[src/rtl/rgb_to_yuv_encoder_if.sv]
// ---------------------------------------------------------------------------
// rgb_to_yuv_encoder_if
//   Bundles the SRAM bus and the start/done handshake of the milestone encoder.
//   Signals:
//     SRAM_address    [17:0] word address          (master -> SRAM)
//     SRAM_write_data [15:0] write data            (master -> SRAM)
//     SRAM_we_n              write enable, act-low (master -> SRAM)
//     SRAM_read_data  [15:0] read data, 2-cycle latency (SRAM -> master)
//     M_start                start request         (top FSM -> master)
//     M_done                 1-cycle done pulse    (master -> top FSM)
//   Modports: master (encoder side), slave (SRAM / top-level side).
// ---------------------------------------------------------------------------
interface rgb_to_yuv_encoder_if;
    logic [17:0] SRAM_address;
    logic [15:0] SRAM_write_data;
    logic        SRAM_we_n;
    logic [15:0] SRAM_read_data;
    logic        M_start;
    logic        M_done;

    modport master (
        output SRAM_address, SRAM_write_data, SRAM_we_n, M_done,
        input  SRAM_read_data, M_start
    );

    modport slave (
        input  SRAM_address, SRAM_write_data, SRAM_we_n, M_done,
        output SRAM_read_data, M_start
    );
endinterface

[src/rtl/rgb_to_yuv_encoder.sv]
// ---------------------------------------------------------------------------
// rgb_to_yuv_encoder
//   Reads the interleaved 8-bit RGB frame from SRAM and writes it back as
//   planar YUV: Y at full resolution, U/V decimated 2:1 horizontally.
//   Each 4-pixel group takes exactly 12 cycles:
//     RD0..RD5, WAIT0, WAIT1, WY0, WY1, WU, WV
//   Ports:
//     CLOCK_50_I  clock, rising edge
//     Reset       asynchronous reset, active-high
//     bus         rgb_to_yuv_encoder_if.master (SRAM bus + M_start/M_done)
//   Optional feature macro: ENC_CHROMA_AVG_EN
//     defined   -> chroma per pair = (C_even + C_odd + 1) >> 1
//     undefined -> chroma per pair = C_even (odd-pixel U/V not computed)
// ---------------------------------------------------------------------------
module rgb_to_yuv_encoder #(
    parameter int RGB_BASE   = 146944,
    parameter int Y_BASE     = 0,
    parameter int U_BASE     = 38400,
    parameter int V_BASE     = 57600,
    parameter int NUM_GROUPS = 19200
) (
    input  logic                  CLOCK_50_I,
    input  logic                  Reset,
    rgb_to_yuv_encoder_if.master  bus
);
    localparam int GW = $clog2(NUM_GROUPS + 1);

    typedef enum logic [3:0] {
        S_IDLE, S_RD0, S_RD1, S_RD2, S_RD3, S_RD4, S_RD5,
        S_WAIT0, S_WAIT1, S_WY0, S_WY1, S_WU, S_WV
    } state_t;

    state_t           state_q;
    logic [17:0]      addr_q, rgb_q, y_q, u_q, v_q;
    logic [15:0]      wdata_q;
    logic             we_n_q, done_q;
    logic [GW-1:0]    grp_q;
    logic [5:0][15:0] w_q;      // the six RGB words of the current group

    // Unsigned 8-bit inputs, signed 32-bit accumulate, round, offset, clip.
    function automatic logic [7:0] csc(input logic [7:0] r, g, b,
                                       input logic signed [31:0] kr, kg, kb, off);
        logic signed [31:0] acc, res;
        acc = kr * $signed({24'd0, r}) + kg * $signed({24'd0, g})
            + kb * $signed({24'd0, b}) + 32'sd32768;
        res = off + (acc >>> 16);
        if (res < 32'sd0)        return 8'd0;
        else if (res > 32'sd255) return 8'd255;
        else                     return res[7:0];
    endfunction

    // Unpack words {R0,G0},{B0,R1},{G1,B1},{R2,G2},{B2,R3},{G3,B3}.
    logic [3:0][7:0] pr, pg, pb;
    assign pr[0] = w_q[0][15:8];  assign pg[0] = w_q[0][7:0];  assign pb[0] = w_q[1][15:8];
    assign pr[1] = w_q[1][7:0];   assign pg[1] = w_q[2][15:8]; assign pb[1] = w_q[2][7:0];
    assign pr[2] = w_q[3][15:8];  assign pg[2] = w_q[3][7:0];  assign pb[2] = w_q[4][15:8];
    assign pr[3] = w_q[4][7:0];   assign pg[3] = w_q[5][15:8]; assign pb[3] = w_q[5][7:0];

    logic [3:0][7:0] y_d;
    always_comb begin
        y_d = '0;
        for (int p = 0; p < 4; p++)
            y_d[p] = csc(pr[p], pg[p], pb[p], 32'sd16843, 32'sd33030, 32'sd6423, 32'sd16);
    end

    logic [7:0] ua_d, ub_d, va_d, vb_d;
`ifdef ENC_CHROMA_AVG_EN
    function automatic logic [7:0] avg8(input logic [7:0] a, input logic [7:0] b);
        logic [8:0] s;
        s = {1'b0, a} + {1'b0, b} + 9'd1;
        return s[8:1];
    endfunction

    logic [3:0][7:0] u_pix, v_pix;
    always_comb begin
        u_pix = '0;
        v_pix = '0;
        for (int p = 0; p < 4; p++) begin
            u_pix[p] = csc(pr[p], pg[p], pb[p], -32'sd9699, -32'sd19071, 32'sd28770, 32'sd128);
            v_pix[p] = csc(pr[p], pg[p], pb[p], 32'sd28770, -32'sd24117, -32'sd4653, 32'sd128);
        end
    end
    assign ua_d = avg8(u_pix[0], u_pix[1]);
    assign ub_d = avg8(u_pix[2], u_pix[3]);
    assign va_d = avg8(v_pix[0], v_pix[1]);
    assign vb_d = avg8(v_pix[2], v_pix[3]);
`else
    assign ua_d = csc(pr[0], pg[0], pb[0], -32'sd9699, -32'sd19071, 32'sd28770, 32'sd128);
    assign ub_d = csc(pr[2], pg[2], pb[2], -32'sd9699, -32'sd19071, 32'sd28770, 32'sd128);
    assign va_d = csc(pr[0], pg[0], pb[0], 32'sd28770, -32'sd24117, -32'sd4653, 32'sd128);
    assign vb_d = csc(pr[2], pg[2], pb[2], 32'sd28770, -32'sd24117, -32'sd4653, 32'sd128);
`endif

    // Outputs are registered: the value set on the edge entering a state is
    // what the bus sees during that state.
    always_ff @(posedge CLOCK_50_I or posedge Reset) begin
        if (Reset) begin
            state_q <= S_IDLE;
            addr_q  <= '0;
            rgb_q   <= '0;
            y_q     <= '0;
            u_q     <= '0;
            v_q     <= '0;
            wdata_q <= '0;
            we_n_q  <= 1'b1;
            done_q  <= 1'b0;
            grp_q   <= '0;
            w_q     <= '0;
        end else begin
            done_q <= 1'b0;
            we_n_q <= 1'b1;

            // Read data lags its address by two cycles.
            case (state_q)
                S_RD2:   w_q[0] <= bus.SRAM_read_data;
                S_RD3:   w_q[1] <= bus.SRAM_read_data;
                S_RD4:   w_q[2] <= bus.SRAM_read_data;
                S_RD5:   w_q[3] <= bus.SRAM_read_data;
                S_WAIT0: w_q[4] <= bus.SRAM_read_data;
                S_WAIT1: w_q[5] <= bus.SRAM_read_data;
                default: ;
            endcase

            case (state_q)
                S_IDLE: begin
                    if (bus.M_start) begin
                        addr_q  <= 18'(RGB_BASE);
                        rgb_q   <= 18'(RGB_BASE + 1);
                        y_q     <= 18'(Y_BASE);
                        u_q     <= 18'(U_BASE);
                        v_q     <= 18'(V_BASE);
                        grp_q   <= '0;
                        state_q <= S_RD0;
                    end
                end
                S_RD0, S_RD1, S_RD2, S_RD3, S_RD4: begin
                    addr_q  <= rgb_q;
                    rgb_q   <= rgb_q + 18'd1;
                    state_q <= state_t'(state_q + 4'd1);
                end
                S_RD5:   state_q <= S_WAIT0;
                S_WAIT0: state_q <= S_WAIT1;
                S_WAIT1: begin
                    // Pixels 0/1 only need words 0..2, already captured.
                    addr_q  <= y_q;
                    wdata_q <= {y_d[0], y_d[1]};
                    we_n_q  <= 1'b0;
                    state_q <= S_WY0;
                end
                S_WY0: begin
                    addr_q  <= y_q + 18'd1;
                    wdata_q <= {y_d[2], y_d[3]};
                    we_n_q  <= 1'b0;
                    y_q     <= y_q + 18'd2;
                    state_q <= S_WY1;
                end
                S_WY1: begin
                    addr_q  <= u_q;
                    wdata_q <= {ua_d, ub_d};
                    we_n_q  <= 1'b0;
                    u_q     <= u_q + 18'd1;
                    state_q <= S_WU;
                end
                S_WU: begin
                    addr_q  <= v_q;
                    wdata_q <= {va_d, vb_d};
                    we_n_q  <= 1'b0;
                    v_q     <= v_q + 18'd1;
                    state_q <= S_WV;
                end
                S_WV: begin
                    if (grp_q == GW'(NUM_GROUPS - 1)) begin
                        grp_q   <= '0;
                        done_q  <= 1'b1;
                        state_q <= S_IDLE;
                    end else begin
                        grp_q   <= grp_q + GW'(1);
                        addr_q  <= rgb_q;
                        rgb_q   <= rgb_q + 18'd1;
                        state_q <= S_RD0;
                    end
                end
                default: state_q <= S_IDLE;
            endcase
        end
    end

    assign bus.SRAM_address    = addr_q;
    assign bus.SRAM_write_data = wdata_q;
    assign bus.SRAM_we_n       = we_n_q;
    assign bus.M_done          = done_q;
endmodule
[src/flat_wrapper.sv]
// flat-port wrapper written by rule: the top's interface ports become plain ports
module rgb_to_yuv_encoder_flat 
#(
    parameter int RGB_BASE   = 146944,
    parameter int Y_BASE     = 0,
    parameter int U_BASE     = 38400,
    parameter int V_BASE     = 57600,
    parameter int NUM_GROUPS = 19200
)
  (CLOCK_50_I, Reset, bus_SRAM_address, bus_SRAM_write_data, bus_SRAM_we_n, bus_M_done, bus_SRAM_read_data, bus_M_start);
  rgb_to_yuv_encoder_if bus_i ();
  input  logic CLOCK_50_I;
  input  logic Reset;
  output wire logic [$bits(bus_i.SRAM_address)-1:0] bus_SRAM_address;
  output wire logic [$bits(bus_i.SRAM_write_data)-1:0] bus_SRAM_write_data;
  output wire logic [$bits(bus_i.SRAM_we_n)-1:0] bus_SRAM_we_n;
  output wire logic [$bits(bus_i.M_done)-1:0] bus_M_done;
  input wire logic [$bits(bus_i.SRAM_read_data)-1:0] bus_SRAM_read_data;
  input wire logic [$bits(bus_i.M_start)-1:0] bus_M_start;
  assign bus_SRAM_address = bus_i.SRAM_address;
  assign bus_SRAM_write_data = bus_i.SRAM_write_data;
  assign bus_SRAM_we_n = bus_i.SRAM_we_n;
  assign bus_M_done = bus_i.M_done;
  assign bus_i.SRAM_read_data = bus_SRAM_read_data;
  assign bus_i.M_start = bus_M_start;
  rgb_to_yuv_encoder #(.RGB_BASE(RGB_BASE), .Y_BASE(Y_BASE), .U_BASE(U_BASE), .V_BASE(V_BASE), .NUM_GROUPS(NUM_GROUPS)) u_core (.CLOCK_50_I(CLOCK_50_I), .Reset(Reset), .bus(bus_i));
endmodule
[config.mk]
export PLATFORM = ihp-sg13g2
export DESIGN_NAME = rgb_to_yuv_encoder_flat
export DESIGN_NICKNAME = d
export VERILOG_FILES = /design/src/rtl/rgb_to_yuv_encoder_if.sv /design/src/rtl/rgb_to_yuv_encoder.sv /design/src/flat_wrapper.sv
export SDC_FILE = /design/constraint.sdc
export NUM_CORES = 2
export LEC_CHECK = 0
export BUFFER_PORTS_ARGS = -buffer_cell sg13g2_buf_4
export CELL_PAD_IN_SITES_DETAIL_PLACEMENT = 1
export CELL_PAD_IN_SITES_GLOBAL_PLACEMENT = 1
export CORE_MARGIN = 20
export CORE_UTILIZATION = 52
export CTS_BUF_LIST = sg13g2_buf_16
export DETAILED_ROUTE_END_ITERATION = 10
export PLACE_DENSITY_LB_ADDON = 0.3
export SYNTH_ARGS = -nofsm -noshare
export SYNTH_HDL_FRONTEND = slang
export SYNTH_SLANG_ARGS = --single-unit
[constraint.sdc]
create_clock -name CLOCK_50_I -period 5 [get_ports CLOCK_50_I]
set_clock_uncertainty 0.1 [all_clocks]
set_input_delay 0.25 -clock CLOCK_50_I [delete_from_list [all_inputs] [get_ports CLOCK_50_I]]
set_output_delay 0.25 -clock CLOCK_50_I [all_outputs]
set_load 0.05 [all_outputs]
==> flow_summary.html <==
<table>
<tr><th>Metric</th><th>Value</th></tr>
<tr><th colspan="2">Status</th></tr>
<tr><td>Status</td><td>finished, final reports clean</td></tr>
<tr><th colspan="2">Setup path</th></tr>
<tr><td>Critical Path RT</td><td>~5000 ps</td></tr>
<tr><td>Reg-to-Reg Start</td><td>u_core.pb[4]$_DFFE_PP0P_</td></tr>
<tr><td>Biggest cell delay along the critical path</td><td>between 300 and 400 ps</td></tr>
<tr><td>Most used cell along the critical path</td><td>sg13g2_xnor2_1</td></tr>
<tr><td>Critical-path maximum fanout</td><td>7</td></tr>
<tr><td>Setup crit start</td><td>u_core.pb[4]$_DFFE_PP0P_</td></tr>
<tr><td>Kind of end point of the critical path</td><td>register</td></tr>
<tr><td>Launching element type of the critical path</td><td>register</td></tr>
<tr><td>Critical Path End</td><td>u_core.bus.SRAM_write_data[13]$_DFFE_PP0P_</td></tr>
<tr><td>R2R setup slack</td><td>between 80 and 90 ps</td></tr>
<tr><td>Register-to-Register Path Depth</td><td>28</td></tr>
<tr><td>Arrival @ worst endpoint</td><td>about 5000 ps</td></tr>
<tr><td>Slowest stage cell, crit path</td><td>sg13g2_and4_2</td></tr>
<tr><td>Kind of cell adding the most delay to the critical path</td><td>XOR/XNOR gates</td></tr>
<tr><td>Cell count along the critical path</td><td>28</td></tr>
<tr><td>Critical path buffers and inverters</td><td>6</td></tr>
<tr><td>Startpoint-to-endpoint class of the critical path</td><td>register to register</td></tr>
<tr><td>Endpoint of the lowest-slack register-to-register path</td><td>u_core.bus.SRAM_write_data[13]$_DFFE_PP0P_</td></tr>
<tr><th colspan="2">Global route</th></tr>
<tr><td>Pin count of the biggest net entering global routing</td><td>9</td></tr>
<tr><td>Grt peak-use layer</td><td>Metal2</td></tr>
<tr><td>Overall routing resource usage</td><td>between 10% and 20%</td></tr>
<tr><td>Metal4 capacity usage during global routing</td><td>4.050%</td></tr>
<tr><td>Vias in the first global route</td><td>a little over 100k</td></tr>
<tr><td>Global-route wire length before repair</td><td>775300 um</td></tr>
<tr><td>Grt Metal3 use</td><td>~28%</td></tr>
<tr><td>GR Util Metal2</td><td>42.85%</td></tr>
<tr><td>Initial antenna violation count</td><td>0</td></tr>
<tr><td>Leftover overflow at the end of global routing</td><td>0</td></tr>
<tr><th colspan="2">Layout</th></tr>
<tr><td>Sequential cell area</td><td>about 0.011 sq mm</td></tr>
<tr><td>Area used by multi-input combinational logic</td><td>0.1225 sq mm</td></tr>
<tr><td>Synth-to-layout area growth</td><td>-2.946%</td></tr>
<tr><td>Fraction of layout cells with a size suffix above 1</td><td>around 5.1%</td></tr>
<tr><td>Antenna cells</td><td>0</td></tr>
<tr><td>Layout Cell Area excl Fill</td><td>about 0.15 sq mm</td></tr>
<tr><td>Number of nets in the final layout</td><td>around 15000</td></tr>
<tr><td>Fill cells</td><td>around 25000</td></tr>
<tr><th colspan="2">Placement</th></tr>
<tr><td>Number of buffer cells added on primary ports</td><td>between 50 and 60</td></tr>
<tr><td>Final RePlAce weighted congestion</td><td>between 0.6 and 0.7</td></tr>
<tr><td>Placed inst area</td><td>about 0.15 sq mm</td></tr>
<tr><td>HPWL Detailed</td><td>~440000 um</td></tr>
<tr><th colspan="2">Synth</th></tr>
<tr><td>Post-Synthesis Cell Area</td><td>between 0.15 and 0.2 sq mm</td></tr>
<tr><td>Largest area contributor in the netlist</td><td>sg13g2_xnor2_1</td></tr>
<tr><td>Avg Synthesized Cell Area</td><td>between 10 and 15 sq um</td></tr>
<tr><td>Largest cells by area after synthesis</td><td>sg13g2_xnor2_1, sg13g2_o21ai_1, sg13g2_dfrbpq_1</td></tr>
<tr><td>Number of instances in the synthesized netlist</td><td>about 15000</td></tr>
<tr><td>Main flop type after synthesis</td><td>sg13g2_dfrbpq_1</td></tr>
<tr><td>Post-synthesis sequential area ratio</td><td>about 6.8%</td></tr>
<tr><td>Syn_nets</td><td>approximately 15000</td></tr>
<tr><td>Distinct cell type count after synthesis</td><td>between 40 and 50</td></tr>
<tr><td>Number of warnings printed during yosys synthesis</td><td>1</td></tr>
<tr><td>FF+latch count, synth</td><td>approximately 220</td></tr>
<tr><td>Yosys top cell area share</td><td>between 10% and 20%</td></tr>
<tr><th colspan="2">Min path</th></tr>
<tr><td>Worst hold-check path type</td><td>primary input to register</td></tr>
<tr><th colspan="2">STA</th></tr>
<tr><td>Number of max-fanout violations in the final report</td><td>0</td></tr>
<tr><td>Final Max Slew Viols</td><td>0</td></tr>
<tr><td>Setup-failing EPs final</td><td>0</td></tr>
<tr><td>Hold Vio Cnt, Final</td><td>0</td></tr>
<tr><td>Setup repair after global routing missed its margin</td><td>true</td></tr>
<tr><td>Max-slew headroom</td><td>69.96%</td></tr>
<tr><td>Least-Margin Pin Slew</td><td>753.3 ps</td></tr>
<tr><td>Ratio of final minimum period to clock period</td><td>between 90% and 100%</td></tr>
<tr><td>Max frequency</td><td>between 200 and 250 MHz</td></tr>
<tr><td>Minimum clock period after layout</td><td>slightly below 5000 ps</td></tr>
<tr><th colspan="2">Floorplan</th></tr>
<tr><td>Full die area</td><td>approximately 0.35 sq mm</td></tr>
<tr><td>Number of placement rows</td><td>145</td></tr>
<tr><td>Tap cell count</td><td>0</td></tr>
<tr><td>Initial standard-cell utilization of the core</td><td>52.47%</td></tr>
<tr><td>Core footprint</td><td>between 0.3 and 0.4 sq mm</td></tr>
<tr><td>Die width</td><td>~590 um</td></tr>
<tr><td>Die extent in y</td><td>between 500 and 600 um</td></tr>
<tr><td>Number of top-level pins</td><td>55</td></tr>
<tr><th colspan="2">Run</th></tr>
<tr><td>MaxCap Viol Count</td><td>0</td></tr>
<tr><th colspan="2">Routing</th></tr>
<tr><td>Vias</td><td>approximately 110k</td></tr>
<tr><td>Vias per cell</td><td>7.656</td></tr>
<tr><td>Initial drt markers</td><td>around 11000</td></tr>
<tr><td>Remaining number of nets flagged by the antenna check after routing</td><td>0</td></tr>
<tr><td>Mean routed wirelength per cell</td><td>approximately 37 um</td></tr>
<tr><td>Wire length reported by the detailed router</td><td>approximately 540000 um</td></tr>
<tr><td>Detailed-routing iteration count for the pre-antenna-repair pass</td><td>5</td></tr>
<tr><td>DRC Markers</td><td>0</td></tr>
<tr><th colspan="2">Clock network</th></tr>
<tr><td>CTS Root Cell</td><td>sg13g2_buf_16</td></tr>
<tr><td>Hold_buf cts</td><td>0</td></tr>
<tr><td>TritonCTS clock tree</td><td>built</td></tr>
<tr><td>Post-CTS clock slew at the launch and capture registers of the worst setup and hold paths</td><td>~30 ps</td></tr>
<tr><td>Clock latency on the worst-skew pair</td><td>between 300 and 400 ps</td></tr>
<tr><td>CTS buffer count</td><td>33</td></tr>
<tr><td>H-tree levels</td><td>2</td></tr>
<tr><td>Max Buffers Root-to-Sink</td><td>3</td></tr>
<tr><td>CTS sink count</td><td>roughly 220</td></tr>
</table>
placed cells by master (no fill, tap or decap), types with 207 or more instances in the layout:
master           count
sg13g2_a21o_1      389
sg13g2_a21oi_1    1108
sg13g2_a221oi_1    464
sg13g2_a22oi_1     522
sg13g2_and2_1      386
sg13g2_buf_1      1685
sg13g2_buf_2       307
sg13g2_dfrbpq_1    207
sg13g2_inv_1       324
sg13g2_mux2_1      332
sg13g2_nand2_1    1305
sg13g2_nand2b_1    432
sg13g2_nand3_1     524
sg13g2_nor2_1     1261
sg13g2_nor2b_1     369
sg13g2_nor3_1      353
sg13g2_o21ai_1    1673
sg13g2_or2_1       245
sg13g2_xnor2_1    1224
sg13g2_xor2_1      348
registers in the layout (all words and copies together), names as in the netlist:
register	count
u_core.pb	32
u_core.pg	32
u_core.pr	32
u_core.bus.SRAM_address	18
u_core.rgb_q	18
u_core.u_q	18
u_core.v_q	18
u_core.y_q	17
u_core.bus.SRAM_write_data	16
u_core.grp_q	15
u_core.state_q	4
u_core.bus.M_done	1
u_core.bus.SRAM_we_n	1
tightest hold or removal path: cells and delay by family:
family | cells | cell delay, ps
AO/OA/AOI/OAI | 1 | 40
AND/OR/NAND/NOR | 1 | 50
buffers and inverters | 1 | 110
cells in the mapped netlist (91+ instances only):
library cell,number
sg13g2_nand3_1,524
sg13g2_nand2b_1,447
sg13g2_nand3b_1,139
sg13g2_xnor2_1,1224
sg13g2_or3_1,91
sg13g2_a22oi_1,522
sg13g2_mux2_1,332
sg13g2_nor4_1,111
sg13g2_o21ai_1,1673
sg13g2_buf_4,311
sg13g2_or2_1,247
sg13g2_a21oi_1,1121
sg13g2_inv_1,325
sg13g2_nor2b_1,409
sg13g2_nor3_1,361
sg13g2_buf_1,1164
sg13g2_xor2_1,348
sg13g2_nand2_1,1320
sg13g2_a221oi_1,464
sg13g2_a21o_1,392
sg13g2_buf_8,227
sg13g2_dfrbpq_1,222
sg13g2_nand4_1,130
sg13g2_buf_2,586
sg13g2_nor2_1,1279
sg13g2_and2_1,396
sg13g2_and3_1,110
cell families (layout without fill, tap and decap cells):
logic type / after synthesis / after routing / share of synthesized area [%]
simple gates: 5722 / 5722 / 31.30
compound gates: 4190 / 4190 / 27.06
buf+inv: 2644 / 2510 / 16.42
xor+xnor: 1572 / 1572 / 14.36
mux: 342 / 342 / 4.020
flops: 222 / 222 / 6.845
area by class of cell:
type	instances	area share, %
clock buffers	33	0.9706
multi-input cells	11830	79.45
clock inverters	1	0.004706
inverters	344	1.238
flip-flops and latches	222	7.070
repair buffers	2132	11.27
per-layer routing:
metal   wire [um]  up-vias  share of wire [%]
Metal3     226700     8378                 42
Metal4      73940      430                 14
Metal1          -    49670                  -
Metal5       4021        -               0.75
Metal2     233300    52980                 43
per-stage QoR:
stage	hold WS (ps)	util, %	worst slack [ps]	cells	setup TNS [ps]
after detailed placement	187.6	48.83	-306.7	14090	-1343
after CTS	7.510	49.43	-7.919	14150	-7.919
after global routing	7.103	50.93	-115.6	14560	-611.9
after floorplan	162.4	-	684.4	14690	0
after global placement	172.2	48.83	-124.2	14090	-436.2
final	107.3	50.93	89.62	14560	0
worst min path at each step:
stage | slack (ps) | endpoint | from | cells after the start
6_report | 110 | u_core.pr[25]$_DFFE_PP0P_ | bus_SRAM_read_data[1] | 3
5_1_grt | 7 | u_core.pr[24]$_DFFE_PP0P_ | bus_SRAM_read_data[0] | 3
4_1_cts | 8 | u_core.pr[25]$_DFFE_PP0P_ | bus_SRAM_read_data[1] | 3
3_5_place_dp | 190 | u_core.bus.SRAM_address[14]$_DFFE_PP0P_ | u_core.bus.SRAM_address[14]$_DFFE_PP0P_ | 2
3_3_place_gp | 170 | u_core.v_q[3]$_DFFE_PP0P_ | u_core.v_q[3]$_DFFE_PP0P_ | 2
2_1_floorplan | 160 | u_core.grp_q[3]$_DFFE_PP0P_ | u_core.grp_q[3]$_DFFE_PP0P_ | 2
timing repair:
item                                    CTS  global route
setup buffers                            30           409
endpoints found under the setup margin    8            14
resized for setup                        10           264
pin swaps                                24           241
Power is left out: the tool's default activity adds up to more than one toggle a clock period on the data nets, which glitch-free logic cannot reach.
